==> src/rtl/seg7_pkg.sv <==
// Shared constants and types for the 4-digit 7-segment scan controller:
// segment patterns, active-low digit enables, the scan FSM state type and
// the per-digit register entry.
package seg7_pkg;

  // Segment patterns, bit order {G,F,E,D,C,B,A}, active-high
  localparam logic [6:0] NUM_0   = 7'h3F;
  localparam logic [6:0] NUM_1   = 7'h06;
  localparam logic [6:0] NUM_2   = 7'h5B;
  localparam logic [6:0] NUM_3   = 7'h4F;
  localparam logic [6:0] NUM_4   = 7'h66;
  localparam logic [6:0] NUM_5   = 7'h6D;
  localparam logic [6:0] NUM_6   = 7'h7D;
  localparam logic [6:0] NUM_7   = 7'h07;
  localparam logic [6:0] NUM_8   = 7'h7F;
  localparam logic [6:0] NUM_9   = 7'h6F;
  localparam logic [6:0] NUM_A   = 7'h77;
  localparam logic [6:0] NUM_B   = 7'h7C;
  localparam logic [6:0] NUM_C   = 7'h58;
  localparam logic [6:0] NUM_D   = 7'h5E;
  localparam logic [6:0] NUM_E   = 7'h79;
  localparam logic [6:0] NUM_F   = 7'h71;
  localparam logic [6:0] NUM_BLK = 7'b0000000;

  // Digit enables, active-low one-hot
  localparam logic [3:0] EN_1   = 4'b1110;
  localparam logic [3:0] EN_2   = 4'b1101;
  localparam logic [3:0] EN_3   = 4'b1011;
  localparam logic [3:0] EN_4   = 4'b0111;
  localparam logic [3:0] EN_OFF = 4'b1111;

  typedef enum logic [1:0] {SHOW, GUARD, COMMIT} state_t;

  // One digit's display content (shadow and active sets use the same layout)
  typedef struct packed {
    logic [3:0] value;
    logic       dp;
    logic       blank;
  } digit_t;

  localparam digit_t DIGIT_RESET = '{value: 4'h0, dp: 1'b0, blank: 1'b1};

  // Enable pattern for a digit index, 0 = DS_EN1
  function automatic logic [3:0] digit_enable(input logic [1:0] idx);
    case (idx)
      2'd0:    return EN_1;
      2'd1:    return EN_2;
      2'd2:    return EN_3;
      default: return EN_4;
    endcase
  endfunction

endpackage

==> src/rtl/seg7_decode.sv <==
// Combinational hex-to-7-segment decoder with blanking; a blanked digit
// drives no segments and no decimal point.
module seg7_decode
  import seg7_pkg::*;
(
  input  digit_t     digit,
  output logic [6:0] seg,
  output logic       dp
);

  // Map the nibble to its segment pattern unless the digit is blanked
  always_comb begin
    seg = NUM_BLK;
    dp  = 1'b0;
    if (!digit.blank) begin
      dp = digit.dp;
      case (digit.value)
        4'h0: seg = NUM_0;
        4'h1: seg = NUM_1;
        4'h2: seg = NUM_2;
        4'h3: seg = NUM_3;
        4'h4: seg = NUM_4;
        4'h5: seg = NUM_5;
        4'h6: seg = NUM_6;
        4'h7: seg = NUM_7;
        4'h8: seg = NUM_8;
        4'h9: seg = NUM_9;
        4'hA: seg = NUM_A;
        4'hB: seg = NUM_B;
        4'hC: seg = NUM_C;
        4'hD: seg = NUM_D;
        4'hE: seg = NUM_E;
        default: seg = NUM_F;
      endcase
    end
  end

endmodule

==> src/rtl/seg7_scan_ctrl.sv <==
// Time-multiplexed scan controller for a 4-digit common-enable 7-segment
// display. Writes land in shadow registers and are copied to the active set
// in a one-cycle COMMIT at the end of every frame. All outputs are registered
// from next-state values, so they line up with the state they describe.
// Optional feature macro: SEG7_SCAN_BRIGHT_EN (adds bright[2:0] dimming).
module seg7_scan_ctrl
  import seg7_pkg::*;
#(
  parameter int DWELL_CYC = 12000,
  parameter int GUARD_CYC = 48
) (
  input  logic       clk,
  input  logic       rst,
`ifdef SEG7_SCAN_BRIGHT_EN
  input  logic [2:0] bright,
`endif
  input  logic       wr_valid,
  output logic       wr_ready,
  input  logic [1:0] wr_digit,
  input  logic [3:0] wr_value,
  input  logic       wr_dp,
  input  logic       wr_blank,
  output logic [6:0] ds_seg,
  output logic       ds_dp,
  output logic [3:0] ds_en,
  output logic       frame_tick
);

  localparam int PHASE_MAX = (DWELL_CYC > GUARD_CYC) ? DWELL_CYC : GUARD_CYC;
  localparam int PW        = $clog2(PHASE_MAX);
  localparam int TW        = PW + 1;  // wide enough to hold DWELL_CYC itself
  localparam logic [PW-1:0] DWELL_LAST  = PW'(DWELL_CYC - 1);
  localparam logic [PW-1:0] GUARD_LAST  = PW'(GUARD_CYC - 1);
  localparam logic [TW-1:0] THRESH_FULL = TW'(DWELL_CYC);

  state_t        state_reg, state_next;
  logic [1:0]    digit_reg, digit_next;
  logic [PW-1:0] phase_reg, phase_next;

  digit_t        shadow_reg [4];
  digit_t        active_reg [4];
  digit_t        shown;
  logic [3:0]    wr_hit;
  logic          wr_fire;
  logic [6:0]    dec_seg;
  logic          dec_dp;
  logic          lit_next;

  assign wr_fire = wr_valid && wr_ready;

  // Per-digit write strobes
  generate
    for (genvar gi = 0; gi < 4; gi++) begin : g_hit
      assign wr_hit[gi] = wr_fire && (wr_digit == 2'(gi));
    end
  endgenerate

  // Scan sequencing: SHOW d -> GUARD -> SHOW d+1 ... GUARD(3) -> COMMIT -> SHOW 0
  always_comb begin
    state_next = state_reg;
    digit_next = digit_reg;
    phase_next = phase_reg + PW'(1);
    case (state_reg)
      SHOW: begin
        if (phase_reg == DWELL_LAST) begin
          state_next = GUARD;
          phase_next = '0;
        end
      end
      GUARD: begin
        if (phase_reg == GUARD_LAST) begin
          phase_next = '0;
          if (digit_reg == 2'd3) begin
            state_next = COMMIT;
          end else begin
            state_next = SHOW;
            digit_next = digit_reg + 2'd1;
          end
        end
      end
      COMMIT: begin
        state_next = SHOW;
        digit_next = 2'd0;
        phase_next = '0;
      end
      default: begin
        state_next = COMMIT;
        digit_next = 2'd3;
        phase_next = '0;
      end
    endcase
  end

`ifdef SEG7_SCAN_BRIGHT_EN
  logic [TW-1:0] thresh_reg, thresh_next;

  // Brightness threshold is only re-sampled in COMMIT so a frame is uniform
  always_comb begin
    thresh_next = thresh_reg;
    if (state_reg == COMMIT)
      thresh_next = TW'(((int'(bright) + 1) * DWELL_CYC) >> 3);
    lit_next = ({1'b0, phase_next} < thresh_next);
  end

  // Hold the per-frame brightness threshold
  always_ff @(posedge clk or posedge rst) begin
    if (rst) thresh_reg <= THRESH_FULL;
    else     thresh_reg <= thresh_next;
  end
`else
  // Without dimming the digit is lit for its whole dwell
  always_comb begin
    lit_next = ({1'b0, phase_next} < THRESH_FULL);
  end
`endif

  // Shadow captures accepted writes; active is refreshed from shadow in COMMIT
  always_ff @(posedge clk or posedge rst) begin
    if (rst) begin
      for (int i = 0; i < 4; i++) begin
        shadow_reg[i] <= DIGIT_RESET;
        active_reg[i] <= DIGIT_RESET;
      end
    end else begin
      for (int i = 0; i < 4; i++) begin
        if (wr_hit[i])
          shadow_reg[i] <= '{value: wr_value, dp: wr_dp, blank: wr_blank};
        if (state_reg == COMMIT)
          active_reg[i] <= shadow_reg[i];
      end
    end
  end

  // Leaving COMMIT, active is being loaded from shadow on this same edge, so
  // the first SHOW of the new frame must already decode the shadow entry.
  assign shown = (state_reg == COMMIT) ? shadow_reg[digit_next] : active_reg[digit_next];

  seg7_decode u_decode (
    .digit (shown),
    .seg   (dec_seg),
    .dp    (dec_dp)
  );

  // FSM state plus registered outputs computed for the state being entered.
  // Reset parks in the last GUARD cycle of digit 3 so the first clock commits.
  always_ff @(posedge clk or posedge rst) begin
    if (rst) begin
      state_reg  <= GUARD;
      digit_reg  <= 2'd3;
      phase_reg  <= GUARD_LAST;
      ds_en      <= EN_OFF;
      ds_seg     <= NUM_BLK;
      ds_dp      <= 1'b0;
      frame_tick <= 1'b0;
      wr_ready   <= 1'b0;
    end else begin
      state_reg  <= state_next;
      digit_reg  <= digit_next;
      phase_reg  <= phase_next;
      frame_tick <= (state_next == COMMIT);
      wr_ready   <= (state_next != COMMIT);
      if (state_next == SHOW && lit_next) begin
        ds_en  <= digit_enable(digit_next);
        ds_seg <= dec_seg;
        ds_dp  <= dec_dp;
      end else begin
        ds_en  <= EN_OFF;
        ds_seg <= NUM_BLK;
        ds_dp  <= 1'b0;
      end
    end
  end

endmodule

==> config.mk <==
export PLATFORM = asap7
export DESIGN_NAME = seg7_scan_ctrl
export DESIGN_NICKNAME = d
export VERILOG_FILES = /design/src/rtl/seg7_pkg.sv /design/src/rtl/seg7_decode.sv /design/src/rtl/seg7_scan_ctrl.sv
export SDC_FILE = /design/constraint.sdc
export NUM_CORES = 1
export LEC_CHECK = 0
export BUFFER_PORTS_ARGS = -buffer_cell BUFx2_ASAP7_75t_R
export CAP_MARGIN = 20
export CORE_MARGIN = 1
export CORE_UTILIZATION = 30
export CORNER = BC
export DETAILED_ROUTE_END_ITERATION = 7
export SLEW_MARGIN = 30
export SYNTH_ARGS = -nofsm -noshare
export SYNTH_HDL_FRONTEND = slang
export SYNTH_SLANG_ARGS = --single-unit
export TNS_END_PERCENT = 5
==> constraint.sdc <==
# times in ps, capacitances in fF
create_clock -name clk -period 760 [get_ports clk]
set_clock_uncertainty 10 [all_clocks]
set_input_delay 76 -clock clk [delete_from_list [all_inputs] [get_ports clk]]
set_output_delay 76 -clock clk [all_outputs]
set_load 2 [all_outputs]
==> results of run 1 <==
per-stage QoR:
step                cell area (um^2)  setup WS [ps]   util  cells
floorplan                       60.9            445      -    452
global placement                63.9            368  0.344    557
detailed placement              63.9            361  0.344    557
CTS                             65.7            356  0.353    572
global route                    65.7            340  0.353    572
finish                          65.7            357  0.353    572
synthesized netlist by cell type (all sizes together) (3+ instances only):
| cell type | number |
|---|---|
| OA211 | 9 |
| AND3 | 44 |
| AO32 | 3 |
| NOR2 | 3 |
| NAND2 | 46 |
| AND4 | 3 |
| OA21 | 35 |
| OAI21 | 4 |
| AOI21 | 26 |
| AND2 | 11 |
| OR3 | 19 |
| OR4 | 5 |
| BUF | 21 |
| DFFASRHQN | 79 |
| INV | 30 |
| XOR2 | 4 |
| AO21 | 12 |
| OR2 | 9 |
critical path, cell delays in order (launching register included):
cell and delay (ps):
DFFASRHQNx1 102, INVx2 27, AND4x2 38, AOI21x1 16
AOI21x1 40, INVx4 19, OR3x1 24, AO32x1 42
NAND2x1 27, OA211x2 24, OA21x2 15
worst paths after layout:
path / endpoint / cells after the start / slack [ps]
max: ds_seg[3] / 10 / 357
min: active_reg[6] / 1 / 29
max reg2reg: ds_seg[3] / 10 / 357
min reg2reg: active_reg[6] / 1 / 29
max in group asynchronous: active_reg[6] / 3 / 555
min in group asynchronous: ds_seg[6] / 2 / 41
layout make-up:
class / count / area (um^2) / area share
timing repair buffer: 26 / 1.92 / 0.0293
inverter: 30 / 1.40 / 0.0213
sequential: 79 / 29.9 / 0.456
multi-input combinational: 243 / 24.3 / 0.369
clock buffer: 12 / 1.50 / 0.0229
tap: 100 / 2.92 / 0.0444
tie: 79 / 3.46 / 0.0526
clock inverter: 3 / 0.292 / 0.00444
kinds of logic (layout without fill, tap and decap cells):
kind of cell | count (synthesis) | after routing | share of synthesized area
AOI/OAI and AO/OA | 91 | 91 | 0.172
xor gates and xnor gates | 6 | 6 | 0.0167
adders and majority gates | 1 | 1 | 0.00228
buffers and inverters | 51 | 71 | 0.0558
DFF | 79 | 79 | 0.521
other | 1 | 79 | 0.000761
and+or+nand+nor | 145 | 145 | 0.232
power groups by stage:
stage	Clock (mW)	Combinational, mW	Sequential, mW
after global routing	0.114	0.0272	0.127
final	0.108	0.0256	0.127
after global placement	0	0.0252	0.130
after CTS	0.110	0.0256	0.126
after floorplan	0	0.0223	0.128
after detailed placement	0	0.0254	0.130
per-layer routing:
| layer | wire length (um) | global-route usage | vias up |
|---|---|---|---|
| M7 | 0 | 0 | - |
| M6 | 2 | 0 | 0 |
| M1 | - | - | 1375 |
| M2 | 454 | 0.132 | 2108 |
| M3 | 468 | 0.0908 | 162 |
| M4 | 88 | 0.0224 | 11 |
| M5 | 13 | 0.0129 | 2 |
==> results.cfg, run 1 <==
[pwr]
intPower_mw = 0.183
clkPwrFrac = 0.415
swShare = 0.295
seqPwrFrac = 0.487
vdd_ir_drop_max_v = 0.00119
leakage_nw = 32.7
powerDensity_mw_per_mm2 = 3950
total_power_mw = 0.260
switchingPower_mw = 0.0766
pwr-share-comb = 0.099

[global_routing]
grt_pass1_vias = 3163
grt_usage = 0.0522
grt_pass1_wl_um = 1660
grt_max_degree = 45
grt_overflow_total = 0

[logic_synthesis]
async_flop_share = 1.00
yosys_warnings = 1
synth_top_cell_area_share = 0.521
syn_avg_cell_area_um2 = 0.154
synth.cell_area_um2 = 57.5
synth_area_leader_cell = DFFASRHQNx1
synthTopCellsByArea = DFFASRHQNx1 52%, NAND2x1 7.0%, AND3x1 6.5%
synth-seq-cells = 79
synth-main-ff-cell = DFFASRHQNx1
synth_cells = 374
ys_seq_area_frac = 0.521
yosysUniqueCellTypes = 35

[worst_setup_path]
crit_path_start = state_reg[0]
crit_type = flip-flop to flip-flop
arrival_ps = 427
r2r_start = state_reg[0]
required_ps = 784
crit_path_end_kind = flip-flop
cp_max_fo = 28
start_kind = flip-flop

[clock_network]
cts-hold-fix-buffers = 0
cts_root_buf = BUFx4
cts_buffer_depth = 2
clock_sinks = 79
cts-htree-levels = 3
cts_tree = done
cts_resized = 0
clk_latency_ps = 48
clk_pin_slew_ps = 19
cts_buffers = 9
postCtsSetupBuffers = 0

[flow_run]
cap_violations = 0

[layout]
drive_gt1_frac = 0.256
final_nets = 479
syn2layout_area_growth_pct = 14.3
antenna_cells = 0
final_cell_mix = 79 x DFFASRHQNx1, 79 x TIEHIx1, 46 x NAND2x1, 43 x AND3x1, 35 x OA21x2
nFillCells = 864

[timing]
hold_violations = 0
worst_pin_slew_ps = 160
finalCritPeriodShare = 0.531
hold_ws_ps = 28.9
setup_tns_ps = 0
setup_viol = 0
clock.fmax_ghz = 2.48
rsz0062_at_grt = no
finalMaxSlewViolations = 0
finalCriticalPeriod_ps = 403
slew_headroom = 0.500

[worst_hold_path]
hp-class = flip-flop to flip-flop
worstHoldStart = active_reg[6]

[placement]
dpl.hpwl_um = 733
numPortBuffers = 24
routabilityCongestion = 0.538

[route]
finalWirelength_um = 1030
ant_nets = 0
via_per_inst = 6.40
drc = 0
routedWlPerCell_um = 1.80
vias = 3658
drtIter0Drc = 109
dr.pass1.iters = 4

[die]
core_um2 = 186
die_w_um = 15.8
dieArea_um2 = 251
die_y_um = 15.8
io_pins = 25
start_util = 0.309
num_rows = 50

[outcome]
status = complete, no violations
(Power assumes the default switching activity.)
==> run 2, diff against run 1 <==
--- a/config.mk
+++ b/config.mk
@@ -5,6 +5,7 @@
 export SDC_FILE = /design/constraint.sdc
 export NUM_CORES = 1
 export LEC_CHECK = 0
+export ABC_AREA = 1
 export BUFFER_PORTS_ARGS = -buffer_cell BUFx2_ASAP7_75t_R
 export CAP_MARGIN = 20
 export CORE_MARGIN = 1
==> constraint.sdc (replaced) <==
# times in ps, capacitances in fF
create_clock -name clk -period 360 [get_ports clk]
set_clock_uncertainty 10 [all_clocks]
set_input_delay 36 -clock clk [delete_from_list [all_inputs] [get_ports clk]]
set_output_delay 36 -clock clk [all_outputs]
set_load 2 [all_outputs]
==> run 2 against run 1 <==
Compared with the run above: via count increased by 11%; worst setup slack got worse by 330 ps; first-iteration DRC count decreased by 31%; design area increased by 16%; fmax increased by 20%; wire length increased by 7.8%; global-route usage decreased by 0.25 points; critical path type unchanged; final cell count increased by 22%; die area increased by 13%; highest routed layer is now M5; critical path depth increased by 3.
==> results.cfg, run 2 <==
[route]
drc = 0
wl_m2_um = 487
dr.pass1.iters = 3
drtIter0Drc = 75
finalWirelength_um = 1110
ant_nets = 0
routedWlPerCell_um = 1.58
wl_m4_um = 58
via_per_inst = 5.79
vias = 4056
wl_m3_um = 538

[logic_synthesis]
synthTopCellsByArea = DFFASRHQNx1 45%, NOR2x1 7.8%, NAND2x1 7.0%
synthTopCellsByCount = 79 x DFFASRHQNx1, 70 x INVx1, 59 x NOR2x1
yosysUniqueCellTypes = 35
synth_area_leader_cell = DFFASRHQNx1
syn_avg_cell_area_um2 = 0.139
async_flop_share = 1.00
synth_most_common_cell = DFFASRHQNx1
synth_cells = 475
yosys_warnings = 1
synth-main-ff-cell = DFFASRHQNx1
ys_seq_area_frac = 0.453
synth_top_cell_area_share = 0.453
synth.cell_area_um2 = 66.1
synth-seq-cells = 79

[timing]
finalCriticalPeriod_ps = 335
hold_ws_ps = 3.17
finalMaxSlewViolations = 0
clock.fmax_ghz = 2.99
setup_viol = 0
rsz0062_at_grt = no
slew_headroom = 0.444
finalCritPeriodShare = 0.930
hold_violations = 0
worst_slack_ps = 25.1
setup_tns_ps = 0
worst_pin_slew_ps = 178

[outcome]
status = complete, no violations

[worst_setup_path]
crit_path_end_kind = flip-flop
arrival_ps = 360
required_ps = 385
crit_type = flip-flop to flip-flop
cp_max_fo = 9
start_kind = flip-flop

[die]
die_y_um = 16.8
core_um2 = 216
die_w_um = 16.8
dieArea_um2 = 284
num_rows = 54
start_util = 0.306
io_pins = 25

[layout]
final_cell_mix = 79 x DFFASRHQNx1, 79 x TIEHIx1, 69 x INVx1, 59 x NOR2x1, 53 x NAND2x1
syn2layout_area_growth_pct = 15.1
fin_area_um2 = 76.1
utilization = 0.353
drive_gt1_frac = 0.206
antenna_cells = 0
final_nets = 598

[placement]
dpl.hpwl_um = 874
dp_slack_ps = 32.7
routabilityCongestion = 0.529
place_area_um2 = 73.6
numPortBuffers = 24

[pwr]
vdd_ir_drop_max_v = 0.00176
powerDensity_mw_per_mm2 = 6940
leakage_nw = 39.3

[clock_network]
cts_buffer_depth = 2
cts_buffers = 9
clock_sinks = 79
clk_pin_slew_ps = 21
cts-hold-fix-buffers = 6
cts_root_buf = BUFx4
cts_resized = 0
cts_tree = done
cts-htree-levels = 3
clk_latency_ps = 49
postCtsSetupBuffers = 0

[flow_run]
cap_violations = 0

[global_routing]
grt_usage = 0.0497
grt_pass1_wl_um = 1820
grt_max_degree = 45
grt_overflow_total = 0
grt_pass1_vias = 3715

[worst_hold_path]
hp-class = primary input to flip-flop
==> run 2: cell types whose count changed after synthesis, sizes merged, moves of 4 or more <==
| cell | delta |
|---|---|
| OR4 | -4 |
| AO21 | +36 |
| AOI21 | -5 |
| NAND3 | +4 |
| AND3 | -24 |
| AND2 | +6 |
| OR2 | -8 |
| OAI21 | +23 |
| INV | +48 |
| NOR2 | +69 |
| OR3 | -17 |
| OA21 | -27 |
| OA211 | -9 |
| NAND2 | +14 |
==> run 2: path summary, 6_finish.rpt <==
| check | start | endpoint | slack [ps] | depth (start not counted) |
|---|---|---|---|---|
| min in group asynchronous | rst | active_reg[14] | 15 | 2 |
| worst max-delay path | phase_reg[4] | ds_seg[1] | 25 | 13 |
| worst max register to register | phase_reg[4] | ds_seg[1] | 25 | 13 |
| worst min register to register | active_reg[13] | active_reg[13] | 29 | 1 |
| worst min-delay path | wr_value[2] | shadow_reg[16] | 3 | 3 |
| max in group asynchronous | rst | shadow_reg[19] | 257 | 3 |
==> run 2: metrics by stage <==
stage	cells	power, mW
6_report	700	0.528
5_1_grt	700	0.547
4_1_cts	700	0.533
3_5_place_dp	678	0.321
3_3_place_gp	678	0.321
2_1_floorplan	553	0.312
==> run 2: cell type report <==
class / count / area [um^2]
sequential: 79 / 29.9
inverter: 78 / 3.59
tie: 79 / 3.46
clock inverter: 6 / 1.06
timing repair buffer: 41 / 3.21
tap: 108 / 3.15
fill: 1014 / 140
multi-input combinational: 299 / 30.7
clock buffer: 10 / 0.991
==> run 2: report_power, final <==
part           switching, mW  internal [mW]  leakage, nW  total [mW]
sequential            0.0167          0.245         8.64       0.261
clock                  0.134         0.0781         1.25       0.212
combinational         0.0305         0.0238         29.5      0.0543
total                  0.181          0.347         39.3       0.528
==> run 2: worst max-delay path, cell delays in order, from the launching register on <==
cell         delay, ps
DFFASRHQNx1         58
INVx1               19
NOR2x2              13
NAND2x2             12
NOR2x2               9
NAND2x2             16
NOR2x1              12
OAI21x1             38
NOR2x2              27
NAND2x1             13
AND4x1              46
AO21x2              23
OAI21x1             11
NOR2x2               8
==> run 2: layer usage <==
layer	GRT usage	part of all wire	vias to the layer above
M4	0.0107	0.052	18
M5	0.0171	0.021	0
M3	0.0932	0.49	137
M1	-	-	1626
M6	0	0	0
M7	0	0	-
M2	0.123	0.44	2275
==> run 2: cells by family (layout without fill, tap and decap cells) <==
| logic type | after synthesis | count (layout) | synth area share |
|---|---|---|---|
| flip-flops | 79 | 79 | 0.453 |
| AO/OA/AOI/OAI | 108 | 108 | 0.169 |
| XOR/XNOR | 6 | 6 | 0.0146 |
| AND/OR/NAND/NOR | 185 | 185 | 0.281 |
| buffers and inverters | 96 | 135 | 0.0816 |
| other | 1 | 79 | 0.000662 |
